### config.mk
export PLATFORM = ihp-sg13g2
export DESIGN_NAME = id_ex_operand_stage_flat
export DESIGN_NICKNAME = d
export VERILOG_FILES = /design/src/rtl/id_ex_operand_stage_if.sv /design/src/rtl/id_ex_operand_stage.sv /design/src/flat_wrapper.sv
export SDC_FILE = /design/constraint.sdc
export NUM_CORES = 1
export LEC_CHECK = 0
export BUFFER_PORTS_ARGS = -buffer_cell sg13g2_buf_2
export CAP_MARGIN = 20
export CORE_ASPECT_RATIO = 1.75
export CORE_UTILIZATION = 47
export CTS_CLUSTER_SIZE = 7
export DETAILED_ROUTE_END_ITERATION = 12
export PLACE_DENSITY = 0.9
export SLEW_MARGIN = 5
export SYNTH_ARGS = -nofsm -noshare
export SYNTH_HDL_FRONTEND = slang
export SYNTH_SLANG_ARGS = --single-unit
### constraint.sdc
create_clock -name clk -period 1.46 [get_ports clk]
set_clock_uncertainty 0.1 [all_clocks]
set_input_delay 0.073 -clock clk [delete_from_list [all_inputs] [get_ports clk]]
set_output_delay 0.073 -clock clk [all_outputs]
set_load 0.01 [all_outputs]
### src/rtl/id_ex_operand_stage_if.sv
// Bundle between decode, the ID/EX operand stage and the forwarding sources.
// The master drives decode/forwarding inputs; the slave is the operand stage.
interface id_ex_operand_stage_if #(
  parameter int DW = 16,
  parameter int AW = 4
);
  logic          id_valid;
  logic [3:0]    id_opcode;
  logic [DW-1:0] id_rs_data;
  logic [DW-1:0] id_rt_data;
  logic [DW-1:0] id_imm;
  logic          id_use_imm;
  logic [AW-1:0] id_rs_addr;
  logic [AW-1:0] id_rt_addr;
  logic [AW-1:0] id_rd_addr;
  logic          id_reg_write;
  logic          id_mem_read;
  logic          stall;
  logic          flush;
  logic          exm_reg_write;
  logic [AW-1:0] exm_rd_addr;
  logic [DW-1:0] exm_result;
  logic          mwb_reg_write;
  logic [AW-1:0] mwb_rd_addr;
  logic [DW-1:0] mwb_result;
  logic          ex_valid;
  logic [3:0]    ex_opcode;
  logic [DW-1:0] alu_in1;
  logic [DW-1:0] alu_in2;
  logic [AW-1:0] ex_rd_addr;
  logic          ex_reg_write;
  logic          ex_mem_read;
  logic          load_use_hazard;

  modport master (
    output id_valid, id_opcode, id_rs_data, id_rt_data, id_imm, id_use_imm,
           id_rs_addr, id_rt_addr, id_rd_addr, id_reg_write, id_mem_read,
           stall, flush, exm_reg_write, exm_rd_addr, exm_result,
           mwb_reg_write, mwb_rd_addr, mwb_result,
    input  ex_valid, ex_opcode, alu_in1, alu_in2, ex_rd_addr,
           ex_reg_write, ex_mem_read, load_use_hazard
  );

  modport slave (
    input  id_valid, id_opcode, id_rs_data, id_rt_data, id_imm, id_use_imm,
           id_rs_addr, id_rt_addr, id_rd_addr, id_reg_write, id_mem_read,
           stall, flush, exm_reg_write, exm_rd_addr, exm_result,
           mwb_reg_write, mwb_rd_addr, mwb_result,
    output ex_valid, ex_opcode, alu_in1, alu_in2, ex_rd_addr,
           ex_reg_write, ex_mem_read, load_use_hazard
  );
endinterface

### src/rtl/id_ex_operand_stage.sv
// ID/EX pipeline register for the 16-bit ALU with EX/MEM and MEM/WB operand
// forwarding, load-use bubble insertion, stall hold and branch flush.
module id_ex_operand_stage #(
  parameter int DW = 16,
  parameter int AW = 4
) (
  input logic                  clk,
  input logic                  rst_n,
  id_ex_operand_stage_if.slave bus
);

  logic          valid_r;
  logic [3:0]    opcode_r;
  logic [DW-1:0] op1_r;
  logic [DW-1:0] op2_r;
  logic [AW-1:0] rs_addr_r;
  logic [AW-1:0] rt_addr_r;
  logic [AW-1:0] rd_addr_r;
  logic          use_imm_r;
  logic          reg_write_r;
  logic          mem_read_r;

  logic [DW-1:0] fwd1_s;
  logic [DW-1:0] fwd2_s;
  logic          hazard_s;

  // EX/MEM wins over MEM/WB; register 0 is never a forwarding target.
  function automatic logic [DW-1:0] fwd_sel(
    input logic          en,
    input logic [AW-1:0] src,
    input logic [DW-1:0] own,
    input logic          exm_we,
    input logic [AW-1:0] exm_rd,
    input logic [DW-1:0] exm_val,
    input logic          mwb_we,
    input logic [AW-1:0] mwb_rd,
    input logic [DW-1:0] mwb_val
  );
    logic [DW-1:0] res;
    if (en && exm_we && (exm_rd != {AW{1'b0}}) && (exm_rd == src)) begin
      res = exm_val;
    end else if (en && mwb_we && (mwb_rd != {AW{1'b0}}) && (mwb_rd == src)) begin
      res = mwb_val;
    end else begin
      res = own;
    end
    return res;
  endfunction

  // Forwarded operands; op2 is only forwarded when it came from rt.
  always_comb begin
    fwd1_s = fwd_sel(valid_r, rs_addr_r, op1_r,
                     bus.exm_reg_write, bus.exm_rd_addr, bus.exm_result,
                     bus.mwb_reg_write, bus.mwb_rd_addr, bus.mwb_result);
    fwd2_s = fwd_sel(valid_r & ~use_imm_r, rt_addr_r, op2_r,
                     bus.exm_reg_write, bus.exm_rd_addr, bus.exm_result,
                     bus.mwb_reg_write, bus.mwb_rd_addr, bus.mwb_result);
  end

  // Load in EX whose destination is read by the instruction in decode.
  always_comb begin
    hazard_s = bus.id_valid & valid_r & mem_read_r & (rd_addr_r != {AW{1'b0}}) &
               ((bus.id_rs_addr == rd_addr_r) |
                (~bus.id_use_imm & (bus.id_rt_addr == rd_addr_r)));
  end

  // Stage register: reset > flush > stall (with operand refresh) > bubble > capture.
  always_ff @(posedge clk) begin
    if (!rst_n) begin
      valid_r     <= 1'b0;
      opcode_r    <= 4'h0;
      op1_r       <= {DW{1'b0}};
      op2_r       <= {DW{1'b0}};
      rs_addr_r   <= {AW{1'b0}};
      rt_addr_r   <= {AW{1'b0}};
      rd_addr_r   <= {AW{1'b0}};
      use_imm_r   <= 1'b0;
      reg_write_r <= 1'b0;
      mem_read_r  <= 1'b0;
    end else if (bus.flush || (!bus.stall && hazard_s)) begin
      valid_r     <= 1'b0;
      reg_write_r <= 1'b0;
      mem_read_r  <= 1'b0;
    end else if (bus.stall) begin
      // Keep values from producers that retire while we are frozen.
      op1_r <= fwd1_s;
      op2_r <= fwd2_s;
    end else begin
      valid_r     <= bus.id_valid;
      opcode_r    <= bus.id_opcode;
      op1_r       <= bus.id_rs_data;
      op2_r       <= bus.id_use_imm ? bus.id_imm : bus.id_rt_data;
      rs_addr_r   <= bus.id_rs_addr;
      rt_addr_r   <= bus.id_rt_addr;
      rd_addr_r   <= bus.id_rd_addr;
      use_imm_r   <= bus.id_use_imm;
      reg_write_r <= bus.id_valid & bus.id_reg_write;
      mem_read_r  <= bus.id_valid & bus.id_mem_read;
    end
  end

  assign bus.ex_valid        = valid_r;
  assign bus.ex_opcode       = opcode_r;
  assign bus.ex_rd_addr      = rd_addr_r;
  assign bus.ex_reg_write    = reg_write_r;
  assign bus.ex_mem_read     = mem_read_r;
  assign bus.alu_in1         = fwd1_s;
  assign bus.alu_in2         = fwd2_s;
  assign bus.load_use_hazard = hazard_s;

endmodule

### src/flat_wrapper.sv
// flat-port wrapper written by rule: the top's interface ports become plain ports
module id_ex_operand_stage_flat 
#(
  parameter int DW = 16,
  parameter int AW = 4
)
  (clk, rst_n, bus_id_valid, bus_id_opcode, bus_id_rs_data, bus_id_rt_data, bus_id_imm, bus_id_use_imm, bus_id_rs_addr, bus_id_rt_addr, bus_id_rd_addr, bus_id_reg_write, bus_id_mem_read, bus_stall, bus_flush, bus_exm_reg_write, bus_exm_rd_addr, bus_exm_result, bus_mwb_reg_write, bus_mwb_rd_addr, bus_mwb_result, bus_ex_valid, bus_ex_opcode, bus_alu_in1, bus_alu_in2, bus_ex_rd_addr, bus_ex_reg_write, bus_ex_mem_read, bus_load_use_hazard);
  id_ex_operand_stage_if #(.DW(DW), .AW(AW)) bus_i ();
  input logic clk;
  input logic rst_n;
  input wire logic [$bits(bus_i.id_valid)-1:0] bus_id_valid;
  input wire logic [$bits(bus_i.id_opcode)-1:0] bus_id_opcode;
  input wire logic [$bits(bus_i.id_rs_data)-1:0] bus_id_rs_data;
  input wire logic [$bits(bus_i.id_rt_data)-1:0] bus_id_rt_data;
  input wire logic [$bits(bus_i.id_imm)-1:0] bus_id_imm;
  input wire logic [$bits(bus_i.id_use_imm)-1:0] bus_id_use_imm;
  input wire logic [$bits(bus_i.id_rs_addr)-1:0] bus_id_rs_addr;
  input wire logic [$bits(bus_i.id_rt_addr)-1:0] bus_id_rt_addr;
  input wire logic [$bits(bus_i.id_rd_addr)-1:0] bus_id_rd_addr;
  input wire logic [$bits(bus_i.id_reg_write)-1:0] bus_id_reg_write;
  input wire logic [$bits(bus_i.id_mem_read)-1:0] bus_id_mem_read;
  input wire logic [$bits(bus_i.stall)-1:0] bus_stall;
  input wire logic [$bits(bus_i.flush)-1:0] bus_flush;
  input wire logic [$bits(bus_i.exm_reg_write)-1:0] bus_exm_reg_write;
  input wire logic [$bits(bus_i.exm_rd_addr)-1:0] bus_exm_rd_addr;
  input wire logic [$bits(bus_i.exm_result)-1:0] bus_exm_result;
  input wire logic [$bits(bus_i.mwb_reg_write)-1:0] bus_mwb_reg_write;
  input wire logic [$bits(bus_i.mwb_rd_addr)-1:0] bus_mwb_rd_addr;
  input wire logic [$bits(bus_i.mwb_result)-1:0] bus_mwb_result;
  output wire logic [$bits(bus_i.ex_valid)-1:0] bus_ex_valid;
  output wire logic [$bits(bus_i.ex_opcode)-1:0] bus_ex_opcode;
  output wire logic [$bits(bus_i.alu_in1)-1:0] bus_alu_in1;
  output wire logic [$bits(bus_i.alu_in2)-1:0] bus_alu_in2;
  output wire logic [$bits(bus_i.ex_rd_addr)-1:0] bus_ex_rd_addr;
  output wire logic [$bits(bus_i.ex_reg_write)-1:0] bus_ex_reg_write;
  output wire logic [$bits(bus_i.ex_mem_read)-1:0] bus_ex_mem_read;
  output wire logic [$bits(bus_i.load_use_hazard)-1:0] bus_load_use_hazard;
  assign bus_i.id_valid = bus_id_valid;
  assign bus_i.id_opcode = bus_id_opcode;
  assign bus_i.id_rs_data = bus_id_rs_data;
  assign bus_i.id_rt_data = bus_id_rt_data;
  assign bus_i.id_imm = bus_id_imm;
  assign bus_i.id_use_imm = bus_id_use_imm;
  assign bus_i.id_rs_addr = bus_id_rs_addr;
  assign bus_i.id_rt_addr = bus_id_rt_addr;
  assign bus_i.id_rd_addr = bus_id_rd_addr;
  assign bus_i.id_reg_write = bus_id_reg_write;
  assign bus_i.id_mem_read = bus_id_mem_read;
  assign bus_i.stall = bus_stall;
  assign bus_i.flush = bus_flush;
  assign bus_i.exm_reg_write = bus_exm_reg_write;
  assign bus_i.exm_rd_addr = bus_exm_rd_addr;
  assign bus_i.exm_result = bus_exm_result;
  assign bus_i.mwb_reg_write = bus_mwb_reg_write;
  assign bus_i.mwb_rd_addr = bus_mwb_rd_addr;
  assign bus_i.mwb_result = bus_mwb_result;
  assign bus_ex_valid = bus_i.ex_valid;
  assign bus_ex_opcode = bus_i.ex_opcode;
  assign bus_alu_in1 = bus_i.alu_in1;
  assign bus_alu_in2 = bus_i.alu_in2;
  assign bus_ex_rd_addr = bus_i.ex_rd_addr;
  assign bus_ex_reg_write = bus_i.ex_reg_write;
  assign bus_ex_mem_read = bus_i.ex_mem_read;
  assign bus_load_use_hazard = bus_i.load_use_hazard;
  id_ex_operand_stage #(.DW(DW), .AW(AW)) u_core (.clk(clk), .rst_n(rst_n), .bus(bus_i));
endmodule
### ihp-sg13g2_excerpts/config.mk
# Excerpt of ihp-sg13g2/config.mk
# The design's config.mk overrides what is set with ?=.
export DONT_USE_CELLS += \
sg13g2_lgcp_1 \
sg13g2_sighold \
sg13g2_slgcp_1 \
sg13g2_dfrbp_2
export IO_PLACER_V ?= Metal2
export IO_PLACER_H ?= Metal3
export MIN_ROUTING_LAYER    ?= Metal2
export MAX_ROUTING_LAYER    ?= Metal5
### ihp-sg13g2_excerpts/tech.lef
# Excerpt of ihp-sg13g2/lef/sg13g2_tech.lef
LAYER Metal2
  TYPE ROUTING ;
  DIRECTION VERTICAL ;
  PITCH 0.48 ;
  WIDTH 0.20 ;
END Metal2
LAYER Metal3
  TYPE ROUTING ;
  DIRECTION HORIZONTAL ;
  PITCH 0.42 ;
  WIDTH 0.20 ;
END Metal3
LAYER Metal4
  TYPE ROUTING ;
  DIRECTION VERTICAL ;
  PITCH 0.48 ;
  WIDTH 0.20 ;
END Metal4
LAYER Metal5
  TYPE ROUTING ;
  DIRECTION HORIZONTAL ;
  PITCH 0.42 ;
  WIDTH 0.20 ;
END Metal5
# Excerpt of ihp-sg13g2/lef/sg13g2_stdcell.lef
SITE CoreSite
  CLASS CORE ;
  SIZE 0.48 BY 3.78 ;
END CoreSite
### ihp-sg13g2_excerpts/setRC.tcl
# Excerpt of ihp-sg13g2/setRC.tcl
# kohm/um and pF/um, for estimates until the routed wires are extracted.
set_layer_rc -layer Metal2 -resistance 2.53519E-03 -capacitance 1.69121E-04
set_layer_rc -layer Metal3 -resistance 1.54329E-03 -capacitance 1.82832E-04
set_layer_rc -layer Metal4 -resistance 6.31424E-04 -capacitance 1.66454E-04
set_layer_rc -layer Metal5 -resistance 6.84051E-04 -capacitance 8.57431E-05
set_wire_rc -signal -resistance 2.07259E-03 -capacitance 1.73072E-04
set_wire_rc -clock -resistance 2.48603E-03 -capacitance 1.44812E-04
### ihp-sg13g2_excerpts/cells.lib
/* An excerpt, not the whole library; the values are those that the flow read. It holds, for a
   selection of cell families, the type with the most total area after synthesis of run 1. Some
   cells of the worst setup path after layout of run 1 are included. Delay tables are given for some
   arcs of that path. Where several tables fit an arc's edges, the slowest sets its delay; tables
   that set no delay on this path are left out. The other tables are samples, cut to their first
   index points. Other cells, attributes and tables are omitted. */
/* ihp-sg13g2/lib/sg13g2_stdcell_typ_1p20V_25C.lib */
library (sg13g2_stdcell_typ_1p20V_25C) {
  delay_model : table_lookup;
  capacitive_load_unit (1,pf);
  leakage_power_unit : "1pW";
  time_unit : "1ns";
  voltage_unit : "1V";
  nom_temperature : 25;
  nom_voltage : 1.2;
  operating_conditions (sg13g2_stdcell_typ_1p20V_25C) {
    process : 1;
    temperature : 25;
    voltage : 1.2;
  }
  power_lut_template (POWER_7x7ds1) {
    variable_1 : input_transition_time;
    variable_2 : total_output_net_capacitance;
  }
  lu_table_template (TIMING_DELAY_7x7ds1) {
    variable_1 : input_net_transition;
    variable_2 : total_output_net_capacitance;
  }
  power_lut_template (passive_POWER_7x1ds1) {
    variable_1 : input_transition_time;
  }
  cell (sg13g2_a21oi_2) {
    area : 14.5152;
    pin (Y) {
      direction : "output";
      function : "!((A1*A2)+B1)";
      max_capacitance : 0.6;
      timing () {
        related_pin : "B1";
        timing_sense : negative_unate;
        timing_type : combinational;
        when : "(A1 * !A2)";
        cell_fall (TIMING_DELAY_7x7ds1) {
          index_1 ("0.0186, 0.0966, 0.174, 0.3294, 0.6408, 1.263, 2.5074");
          index_2 ("0.001, 0.0468, 0.078, 0.1296, 0.216, 0.36, 0.6");
          values ( \
            "0.0200406, 0.0739098, 0.108519, 0.165749, 0.261548, 0.421173, 0.687107", \
            "0.0394624, 0.119988, 0.157618, 0.216028, 0.3119, 0.471491, 0.737727", \
            "0.0497939, 0.154382, 0.198627, 0.262377, 0.360806, 0.520725, 0.786384", \
            "0.0622819, 0.205823, 0.262563, 0.340039, 0.450943, 0.616969, 0.883554", \
            "0.0789811, 0.281389, 0.358929, 0.461097, 0.599113, 0.792207, 1.0768", \
            "0.099006, 0.385669, 0.496649, 0.637281, 0.824483, 1.07112, 1.41148", \
            "0.121856, 0.518817, 0.680443, 0.886036, 1.14591, 1.48727, 1.9311" \
          );
        }
      }
    }
    pin (A1) {
      direction : "input";
      capacitance : 0.00581304;
      rise_capacitance : 0.00575811;
      fall_capacitance : 0.00586796;
    }
    pin (A2) {
      direction : "input";
      capacitance : 0.00608028;
      rise_capacitance : 0.00617136;
      fall_capacitance : 0.0059892;
    }
    pin (B1) {
      direction : "input";
      capacitance : 0.00564011;
      rise_capacitance : 0.00578165;
      fall_capacitance : 0.00549856;
    }
  }
  cell (sg13g2_buf_8) {
    area : 23.5872;
    pin (X) {
      direction : "output";
      function : "A";
      max_capacitance : 2.4;
      timing () {
        related_pin : "A";
        timing_sense : positive_unate;
        timing_type : combinational;
        cell_rise (TIMING_DELAY_7x7ds1) {
          index_1 ("0.0186, 0.0966, 0.174, 0.3294, 0.6408, 1.263, 2.5074");
          index_2 ("0.001, 0.1872, 0.312, 0.5184, 0.864, 1.44, 2.4");
          values ( \
            "0.0558704, 0.128711, 0.172578, 0.244419, 0.365035, 0.565099, 0.898737", \
            "0.0936785, 0.167695, 0.211413, 0.283443, 0.403843, 0.604508, 0.938082", \
            "0.118276, 0.194256, 0.23788, 0.309986, 0.430223, 0.630608, 0.964049", \
            "0.153844, 0.234287, 0.277558, 0.348997, 0.468887, 0.668695, 1.00243", \
            "0.202884, 0.292883, 0.335451, 0.406911, 0.526009, 0.725633, 1.05896", \
            "0.269509, 0.377137, 0.419155, 0.489546, 0.608051, 0.806617, 1.13888", \
            "0.359444, 0.487487, 0.536873, 0.606497, 0.725066, 0.923544, 1.25452" \
          );
        }
      }
    }
    pin (A) {
      direction : "input";
      capacitance : 0.00856578;
      rise_capacitance : 0.00870885;
      fall_capacitance : 0.00842272;
    }
  }
  cell (sg13g2_dfrbpq_1) {
    area : 48.9888;
    cell_leakage_power : 510.516;
    pin (Q) {
      direction : "output";
      function : "IQ";
      max_capacitance : 0.3;
    }
    pin (CLK) {
      direction : "input";
      capacitance : 0.00276968;
      rise_capacitance : 0.00296935;
      fall_capacitance : 0.00253673;
      internal_power () {
        rise_power (passive_POWER_7x1ds1) {
          index_1 ("0.0186, 0.0966");
          values ( \
            "0.0110468, 0.0106605" \
          );
        }
      }
    }
    pin (D) {
      direction : "input";
      capacitance : 0.00141962;
      rise_capacitance : 0.00140953;
      fall_capacitance : 0.00142972;
    }
    pin (RESET_B) {
      direction : "input";
      capacitance : 0.00508666;
      rise_capacitance : 0.00509659;
      fall_capacitance : 0.00507838;
    }
    ff (IQ,IQN) {
      clear : "RESET_B'";
      clocked_on : "CLK";
      next_state : "D";
    }
  }
  cell (sg13g2_mux2_1) {
    area : 18.144;
    cell_leakage_power : 246.339;
    pin (X) {
      direction : "output";
      function : "(!S*A0)+(S*A1)";
      max_capacitance : 0.3;
      internal_power () {
        related_pin : "S";
        rise_power (POWER_7x7ds1) {
          index_1 ("0.0186, 0.0966, 0.174");
          index_2 ("0.001, 0.0234, 0.039");
          values ( \
            "0.00907677, 0.00945737, 0.00948487", \
            "0.00898543, 0.00934673, 0.00940513", \
            "0.00895423, 0.00924473, 0.00930633" \
          );
        }
      }
    }
    pin (A0) {
      direction : "input";
      capacitance : 0.00278055;
      rise_capacitance : 0.00282301;
      fall_capacitance : 0.00273808;
    }
    pin (A1) {
      direction : "input";
      capacitance : 0.00288461;
      rise_capacitance : 0.0029269;
      fall_capacitance : 0.00284232;
    }
    pin (S) {
      direction : "input";
      capacitance : 0.00505031;
      rise_capacitance : 0.00509659;
      fall_capacitance : 0.00500403;
    }
  }
  cell (sg13g2_o21ai_1) {
    area : 9.072;
    cell_leakage_power : 126.64;
    pin (Y) {
      direction : "output";
      function : "!((A1+A2)*B1)";
      max_capacitance : 0.3;
    }
    pin (A1) {
      direction : "input";
      capacitance : 0.00337155;
      rise_capacitance : 0.00346418;
      fall_capacitance : 0.00327892;
    }
    pin (A2) {
      direction : "input";
      capacitance : 0.0033406;
      rise_capacitance : 0.00352754;
      fall_capacitance : 0.00315366;
    }
    pin (B1) {
      direction : "input";
      capacitance : 0.00320963;
      rise_capacitance : 0.00329962;
      fall_capacitance : 0.00311964;
    }
  }
}
# After elaboration in Yosys (flattened, before gate mapping)
# Index checks and enable logic that the tools add are counted.
# W data, S select, Z words.
# classes
muxes	7
n_reduce_logical	20
n_bitwise	14
n_eq_ne	6
# ops
operator	count
$mux W16	7
$eq A4 B4 Y1	6
$logic_and A1 B1 Y1	13
$reduce_bool A4 Y1	3
$and A1 B1 Y1	8
$not A1 Y1	5
$reduce_and A2 Y1	1
$reduce_or A2 Y1	1
$logic_not A1 Y1	1
$logic_or A1 B1 Y1	1
$or A1 B1 Y1	1
# word_totals
wordCells	57
ff_bits	52
output_inout_bits	44
inputBits	114

# Depth between registers and ports, before layout
# Gate-level depths: netlist of run 1.
# logic_depth
ltp_word	8
ltp_mapped	9
mapped_depth_nobuf	6

# Worst setup path before layout of run 1
# No wires, ideal clock.
# synth_path
path_kind	register to register
start	register u_core.rd_addr_r[2], in the netlist u_core.bus.ex_rd_addr[2]
end	register u_core.rd_addr_r[0], in the netlist u_core.bus.ex_rd_addr[0]
t_arrival_ps	1198
n_path_buf	2
stages_incl_launch_ff	9
synth_period_minus_slack_ps	1416
setup_slack_ps	44
cell_sequence	dfrbpq_1 > xor2_1 > nor4_1 > a21oi_1 > o21ai_1 > buf_2 > buf_2 > mux2_1 > and2_1
# synth_via
elab_chain_cells	8
word_cells_on_any_way	11
classes_between	2 x eq/ne; 5 x bitwise; 4 x reduce/logical
# synth_rtl
item	line_no	text
from (decl)	id_ex_operand_stage.sv:18	logic [AW-1:0] rd_addr_r;
from (signal assigned)	id_ex_operand_stage.sv:76	rd_addr_r <= {AW{1'b0}};
from (signal assigned)	id_ex_operand_stage.sv:95	rd_addr_r <= bus.id_rd_addr;
$eq A4 B4 Y1	id_ex_operand_stage.sv:64	(~bus.id_use_imm & (bus.id_rt_addr == rd_addr_r)));
$and A1 B1 Y1	id_ex_operand_stage.sv:64	
$or A1 B1 Y1	id_ex_operand_stage.sv:63	((bus.id_rs_addr == rd_addr_r) |
$and A1 B1 Y1 *	id_ex_operand_stage.sv:62	hazard_s = bus.id_valid & valid_r & mem_read_r & (rd_addr_r != {AW{1'b0}}) &
$logic_and A1 B1 Y1 *	id_ex_operand_stage.sv:80	end else if (bus.flush || (!bus.stall && hazard_s)) begin
$logic_or A1 B1 Y1 *	id_ex_operand_stage.sv:80	
$not A1 Y1 (no line) *	-	
$reduce_and A2 Y1 (no line) *	-	
# Mark *: on every way between the ends. The rest lies on a longest branch, timed or not.
# A chain may end at the register's enable or synchronous reset.

# Worst setup path after layout of run 1
# layout_path
start	register u_core.rd_addr_r[0], in the netlist u_core.bus.ex_rd_addr[0]
end	register u_core.op2_r[14]
# layout_via
elab_chain_cells	6
word_cells_on_any_way	9
classes_between	2 x eq/ne; 4 x bitwise; 3 x reduce/logical
# layout_rtl
item	line_no	text
$eq A4 B4 Y1	id_ex_operand_stage.sv:64	
$and A1 B1 Y1	id_ex_operand_stage.sv:64	
$or A1 B1 Y1	id_ex_operand_stage.sv:63	
$and A1 B1 Y1 *	id_ex_operand_stage.sv:62	
$logic_and A1 B1 Y1 *	id_ex_operand_stage.sv:80	
$logic_or A1 B1 Y1 *	id_ex_operand_stage.sv:80	
to (signal assigned)	id_ex_operand_stage.sv:73	op2_r <= {DW{1'b0}};
to (signal assigned)	id_ex_operand_stage.sv:87	op2_r <= fwd2_s;
to (signal assigned)	id_ex_operand_stage.sv:92	op2_r <= bus.id_use_imm ? bus.id_imm : bus.id_rt_data;
to (decl)	id_ex_operand_stage.sv:15	logic [DW-1:0] op2_r;
# Marks and branches as above.

# Cells and area after synthesis of run 1, for the excerpt's cell types
# synth_cells_by_type
cell_type	count	total_area_um2
dfrbpq_1	52	2547.4
mux2_1	35	635.0
o21ai_1	66	598.8
buf_8	1	23.6
other types (22)	328	3090.5
total	482	6895.3

# Cell delays on the worst setup path of the routed design of run 1
# Extracted parasitics: loads include the wires, and delays are computed at the effective capacitance, not at the whole load.
# layout_path_start
path_kind	register to register
launch_clock_arrival_ns	0.1764
# layout_path_arcs
cell_type	arc	edges	input_wire_delay_ns	input_transition_ns	output_load_pF	cell_delay_ns
dfrbpq_2	CLK->Q	rise->fall	0.0000	0.0289	0.0313	0.2125
xor2_1	A->X	fall->fall	0.0010	0.0607	0.0097	0.1274
nor4_2	A->Y	fall->rise	0.0001	0.0775	0.0072	0.1678
a21oi_2	B1->Y	rise->fall	0.0001	0.1245	0.0136	0.0677
o21ai_1	A1->Y	fall->rise	0.0001	0.0691	0.0128	0.1691
buf_8	A->X	rise->rise	0.0002	0.1576	0.0719	0.1406
buf_1	A->X	rise->rise	0.0009	0.0522	0.0169	0.1107
buf_4	A->X	rise->rise	0.0002	0.0769	0.0393	0.1334
nand3_1	C->Y	rise->fall	0.0007	0.0554	0.0127	0.1413
o21ai_1	B1->Y	fall->rise	0.0003	0.1314	0.0082	0.0901
# layout_path_end
t_arrival_ns	1.5408
t_required_ns	1.3939
setup_slack_ns	-0.1469

==> impl_metrics.py, run 1 <==
metrics = {
    "status": {
        "status": "finished with violations",
        "violations": "setup timing",
    },
    "critical_path": {
        "startpoint": "u_core.bus.ex_rd_addr[0]",
        "regToRegEndpoint": "u_core.op2_r[14]",
        "critical_path_class": "flop to flop",
        "r2r_setup_slack_ns": -0.15,
        "reg2regPathDepth": 9,
        "cp-end-kind": "flop",
        "required_ns": 1.39,
        "cp_max_fo": 8,
        "worstPathArrival_ns": 1.54,
        "cp-start-kind": "flop",
        "rr_startpoint": "u_core.bus.ex_rd_addr[0]",
        "cp-endpoint": "u_core.op2_r[14]",
    },
    "synth": {
        "yosysSeqAreaShare": 0.369,
        "synth.area.top_cells": "dfrbpq_1 (37%), mux2_1 (9.2%), o21ai_1 (8.7%)",
        "yosysMostFrequentCell": "o21ai_1",
        "synth_cells": 482,
        "syn_area_um2": 6900,
        "avgSynthCellArea_um2": 14.3,
        "synth_top_area_frac": 0.369,
        "yosys_register_bits": 52,
        "synth_warnings": 1,
        "yosys.area.top_type": "dfrbpq_1",
        "synth_common_cells": "o21ai_1 (66), a21oi_1 (52), dfrbpq_1 (52)",
        "synth_flop_cell": "dfrbpq_1",
        "ys_types": 26,
    },
    "floorplan": {
        "coreArea_um2": 14500,
        "start_util": 0.476,
        "rows": 42,
        "die-area_um2": 24700,
        "fp.dieH_um": 195,
        "tap-cell-count": 0,
        "ios": 158,
        "die_w_um": 127,
    },
    "finish": {
        "stdcell_area_um2": 10500,
        "synthToLayoutAreaGrowth_pct": 52.9,
        "final_cell_count_no_fill": 783,
        "fill_cells": 592,
        "drive_above_1_share": 0.369,
        "antenna-diode-count": 0,
        "fin_nets": 895,
    },
    "sta": {
        "fmax_mhz": 622,
        "hold_viol_final": 0,
        "hold-worst-slack_ns": 0.0111,
        "rsz0062_at_grt": "true",
        "setup_violations": 55,
        "worst_pin_slew_ns": 0.285,
        "relSlewSlack": 0.886,
        "post-route-min-period_ns": 1.61,
        "finalCritPeriodShare": 1.10,
        "slew_viol_final": 0,
        "drv_fanout": 0,
        "setup_slack_ns": -0.147,
    },
    "global_routing": {
        "grt_pass1_vias": 4544,
        "grt_antenna_before_repair": 0,
        "grt_overflow": 0,
        "grt_max_degree": 9,
        "grt_pass1_wl_mm": 32.0,
        "grt_usage": 0.119,
    },
    "drt": {
        "metal4_wirelength_mm": 4.21,
        "routed_wl_mm": 25.1,
        "metal2_length_mm": 11.8,
        "drt-initial-drc-count": 744,
        "via_per_inst": 6.53,
        "vias": 5112,
        "drt_pass1_iterations": 5,
        "wire_per_inst_um": 32.1,
        "drc_errors": 0,
        "wl_metal3_mm": 9.09,
        "drtAntennaViolNets": 0,
    },
    "clock_network": {
        "numCtsBuffers": 9,
        "clkSlewWorstSetupHoldPaths_ns": 0.03,
        "clk_latency_ns": 0.18,
        "cts.sinks": 52,
        "root_buffer": "buf_8",
        "cts_tree": "done",
        "h-tree-depth": 3,
        "cts.path.max_buffers": 2,
    },
    "place": {
        "place_congestion": 0.570,
        "io_buffers": 157,
        "dp_cells": 712,
        "place_hpwl_mm": 17.7,
        "placed_cell_area_um2": 8980,
    },
    "power_and_ir_drop": {
        "combPwrFrac": 0.199,
        "power_frac_seq": 0.573,
        "p_sw_frac": 0.216,
        "ir_drop_mv": 6.24,
        "p_per_area_nw_per_um2": 342,
        "switchingPower_mw": 0.780,
        "pwr-share-clk": 0.229,
        "p_leak_nw": 353,
        "internal_power_mw": 2.83,
    },
    "job": {
        "cap_viol_max_count": 0,
    },
    "hold_path": {
        "hp-class": "input port to flop",
    },
}
-- critical path: stages (launching register included) --
cell      delay, ns
dfrbpq_2       0.21
xor2_1         0.13
nor4_2         0.17
a21oi_2        0.07
o21ai_1        0.17
buf_8          0.14
buf_1          0.11
buf_4          0.13
nand3_1        0.14
o21ai_1        0.09
-- power groups by stage --
stage / Sequential (mW) / Clock (mW) / Combinational (mW)
after floorplan: 2.07 / 0 / 0.305
after global placement: 2.07 / 0 / 0.565
after detailed placement: 2.08 / 0 / 0.586
after CTS: 2.07 / 0.832 / 0.618
after global routing: 2.07 / 0.891 / 0.763
final: 2.07 / 0.825 / 0.717
-- final cells by class --
cell class / count / area, um^2 / share of cell area
timing repair buffer: 278 / 3080 / 0.292
clock inverter: 4 / 21.8 / 0.00207
tie: 52 / 377 / 0.0358
inverter: 35 / 191 / 0.0181
clock buffer: 9 / 212 / 0.0201
sequential: 52 / 2570 / 0.244
multi-input combinational: 353 / 4100 / 0.389
-- flip-flops by register name (all words and copies together), names as in the netlist --
name / cells
u_core.bus.ex_rd_addr: 4
u_core.bus.ex_mem_read: 1
u_core.use_imm_r: 1
u_core.op2_r: 16
u_core.bus.ex_valid: 1
u_core.op1_r: 16
u_core.rs_addr_r: 4
u_core.bus.ex_opcode: 4
u_core.rt_addr_r: 4
u_core.bus.ex_reg_write: 1
-- metal layers --
| metal | share of wire | GRT usage |
|---|---|---|
| Metal2 | 0.47 | 0.309 |
| Metal3 | 0.36 | 0.152 |
| Metal4 | 0.17 | 0.0335 |
| Metal5 | 0.00096 | 0 |
-- placed cells by master, fill, tap and decap left out, types with 17 or more instances in the layout --
cell type / synthesis / final
buf_2: 17 / 172
o21ai_1: 66 / 66
buf_1: 23 / 66
tiehi: 1 / 52
dfrbpq_1: 52 / 41
inv_1: 35 / 39
mux2_1: 35 / 35
buf_8: 1 / 35
a21oi_2: 0 / 34
a22oi_1: 32 / 32
nand3_1: 18 / 18
a21oi_1: 52 / 18
nand2_1: 19 / 18
and2_1: 18 / 17
nand2b_1: 18 / 17
-- per-stage QoR --
stage	TNS, ns	power, mW	utilization	setup WS, ns
2_1_floorplan	0	2.37	-	0.0445
3_3_place_gp	-0.0652	2.64	0.621	-0.0218
3_5_place_dp	-2.08	2.67	0.621	-0.0816
4_1_cts	-0.143	3.52	0.674	-0.0395
5_1_grt	-8.19	3.73	0.728	-0.201
6_report	-4.04	3.61	0.728	-0.147
-- worst min path at each step --
stage / from / to / slack, ns / cells past startpoint
3_5_place_dp: bus_id_reg_write / u_core.bus.ex_reg_write / 0.17 / 3
2_1_floorplan: bus_id_reg_write / u_core.bus.ex_reg_write / 0.1 / 2
4_1_cts: rst_n / u_core.op2_r[2] / 0.006 / 3
5_1_grt: bus_id_rs_data[8] / u_core.op1_r[8] / 0.02 / 3
6_report: rst_n / u_core.op2_r[2] / 0.01 / 3
3_3_place_gp: bus_id_reg_write / u_core.bus.ex_reg_write / 0.17 / 3
-- repair_timing --
item / CTS / global route
setup buffers: 30 / 27
pin swaps: 16 / 44
endpoints found under the setup margin: 79 / 83
hold buffers: 2 / 0
endpoints found under the hold margin: 2 / 0
gates resized for setup: 59 / 76
-- logic make-up after synthesis --
kind of cell	Yosys count	synth area share
AO/OA/AOI/OAI	180	0.265
XOR/XNOR	24	0.0505
buffers and inverters	76	0.0776
flip-flops	52	0.369
multiplexers	35	0.0921
other	1	0.00105
AND/OR/NAND/NOR	114	0.144
(Power assumes the default switching activity.)
==> inputs of run 2 (changes only) <==
--- a/config.mk
+++ b/config.mk
@@ -8,10 +8,10 @@
 export BUFFER_PORTS_ARGS = -buffer_cell sg13g2_buf_2
 export CAP_MARGIN = 20
 export CORE_ASPECT_RATIO = 1.75
-export CORE_UTILIZATION = 47
+export CORE_UTILIZATION = 52
 export CTS_CLUSTER_SIZE = 7
 export DETAILED_ROUTE_END_ITERATION = 12
-export PLACE_DENSITY = 0.9
+export PLACE_DENSITY = 0.94
 export SLEW_MARGIN = 5
 export SYNTH_ARGS = -nofsm -noshare
 export SYNTH_HDL_FRONTEND = slang
==> constraint.sdc (replaced) <==
create_clock -name clk -period 1.5 [get_ports clk]
set_clock_uncertainty 0.1 [all_clocks]
set_input_delay 0.075 -clock clk [delete_from_list [all_inputs] [get_ports clk]]
set_output_delay 0.075 -clock clk [all_outputs]
set_load 0.01 [all_outputs]
==> impl_metrics.py, run 2 (same netlist as run 1, synthesis figures left out) <==
metrics = {
    "drt": {
        "wire_per_inst_um": 32.9,
        "drtAntennaViolNets": 0,
        "vias": 5113,
        "routed_wl_mm": 25.3,
        "drc_errors": 0,
        "drt-initial-drc-count": 635,
        "drt_pass1_iterations": 4,
        "via_per_inst": 6.63,
    },
    "critical_path": {
        "reg2regPathDepth": 9,
        "regToRegEndpoint": "u_core.op1_r[12]",
        "critical_path_class": "flop to output pin",
        "required_ns": 1.32,
        "crit_cells": 9,
        "cp_max_fo": 4,
        "startpoint": "u_core.rt_addr_r[0]",
        "rr_startpoint": "u_core.rs_addr_r[1]",
        "path_buf_inv": 3,
        "r2r_setup_slack_ns": -0.03,
        "cp-start-kind": "flop",
        "cp_cell_sequence": "xor2_1, nor4_2, nand4_1, buf_4, buf_8, mux2_1, nor2_1, a21oi_1, buf_2",
        "cp-end-kind": "output pin",
        "cp-endpoint": "bus_alu_in2[13]",
        "worstPathArrival_ns": 1.41,
        "worst_path_max_delay_cell": "dfrbpq_2",
        "critical-path-max-stage-delay_ns": 0.20,
        "crit_family": "buffers and inverters",
    },
    "floorplan": {
        "die_w_um": 122,
        "ios": 158,
        "rows": 39,
        "coreArea_um2": 12700,
        "die-area_um2": 22900,
        "tap-cell-count": 0,
        "start_util": 0.541,
        "fp.dieH_um": 187,
    },
    "clock_network": {
        "cts_tree": "done",
        "clk_latency_ns": 0.18,
        "numCtsBuffers": 9,
        "cts.sinks": 52,
        "cts.path.max_buffers": 2,
        "h-tree-depth": 3,
        "clkSlewWorstSetupHoldPaths_ns": 0.03,
        "root_buffer": "buf_8",
    },
    "finish": {
        "drive_above_1_share": 0.366,
        "top_regs": "u_core.op1_r x16, u_core.op2_r x16",
        "fin_nets": 883,
        "final_cell_mix": "buf_2 (174), o21ai_1 (66), buf_1 (58)",
        "final_common_cell": "buf_2",
        "antenna-diode-count": 0,
        "final_cell_count_no_fill": 771,
        "synthToLayoutAreaGrowth_pct": 48.1,
    },
    "global_routing": {
        "grt_pass1_wl_mm": 30.8,
        "grt_max_degree": 9,
        "grt_antenna_before_repair": 0,
        "grt_pass1_vias": 4404,
        "grt_usage": 0.121,
        "grt_overflow": 0,
    },
    "sta": {
        "rsz0062_at_grt": "true",
        "drv_fanout": 0,
        "finalCritPeriodShare": 1.06,
        "setup_slack_ns": -0.0897,
        "slew_viol_final": 0,
        "relSlewSlack": 0.863,
        "hold-worst-slack_ns": 0.0200,
        "worst_pin_slew_ns": 0.344,
        "hold_viol_final": 0,
        "tns_ns": -0.944,
        "post-route-min-period_ns": 1.59,
        "setup_violations": 27,
        "fmax_mhz": 629,
    },
    "status": {
        "violations": "setup timing",
        "status": "finished with violations",
    },
    "place": {
        "place_congestion": 0.562,
        "place_hpwl_mm": 17.5,
        "dp_cells": 708,
        "pre_cts_slack_ns": -0.0269,
        "io_buffers": 157,
    },
    "power_and_ir_drop": {
        "p_leak_nw": 258,
        "finalPower_mw": 3.51,
        "p_per_area_nw_per_um2": 343,
        "ir_drop_mv": 5.20,
    },
    "hold_path": {
        "hp-class": "input port to flop",
        "hp-start": "rst_n",
    },
    "job": {
        "cap_viol_max_count": 0,
    },
}
==> run 2: through the flow <==
step                      utilization  area, um^2
after floorplan                     -        7270
after global placement          0.701        8930
after detailed placement        0.701        8930
after CTS                       0.736        9380
after global routing            0.802       10200
final                           0.802       10200
==> run 2: repair_timing <==
item,in CTS,in global routing
endpoints found under the hold margin,2,0
setup buffers,10,39
endpoints found under the setup margin,39,82
pin swaps,6,41
hold buffers,2,0
gates resized for setup,25,97
==> run 2: cell type report <==
cell class                      instances  area (um^2)
Clock buffer                            9          212
Clock inverter                          4         21.8
Fill cell                             458         2530
Inverter                               35          191
Multi-Input combinational cell        353         4080
Sequential cell                        52         2570
Tie cell                               52          377
Timing Repair Buffer                  266         2770
==> run 2: how the worst min path moves through the flow <==
stage                         endpoint  slack (ns)  cells past startpoint
2_1_floorplan  u_core.bus.ex_reg_write         0.1                      2
3_3_place_gp    u_core.bus.ex_mem_read        0.17                      3
3_5_place_dp   u_core.bus.ex_reg_write        0.17                      3
4_1_cts        u_core.bus.ex_opcode[3]        0.02                      2
5_1_grt                u_core.op1_r[6]        0.01                      3
6_report       u_core.bus.ex_opcode[3]        0.02                      2
==> run 2: routing by layer <==
layer	up-vias	routed length (um)	GRT usage	part of all wire
Metal5	-	27	0	0.0011
Metal4	13	4270	0.0235	0.17
Metal3	488	9380	0.161	0.37
Metal2	2334	11700	0.314	0.46
Metal1	2278	-	-	-
==> run 2: where the power goes <==
part | total (mW) | internal (mW) | switching, mW
clock | 0.834 | 0.450 | 0.383
combinational | 0.660 | 0.301 | 0.359
sequential | 2.01 | 1.97 | 0.0384
total | 3.51 | 2.73 | 0.781
==> run 2: worst register-to-register path: cells and delay by family (launching register included) <==
kind / cells / stage delay [ns]
DFF: 1 / 0.19
AOI/OAI and AO/OA: 2 / 0.28
xor gates and xnor gates: 1 / 0.12
buffers and inverters: 3 / 0.27
muxes: 1 / 0.12
and+or+nand+nor: 2 / 0.29
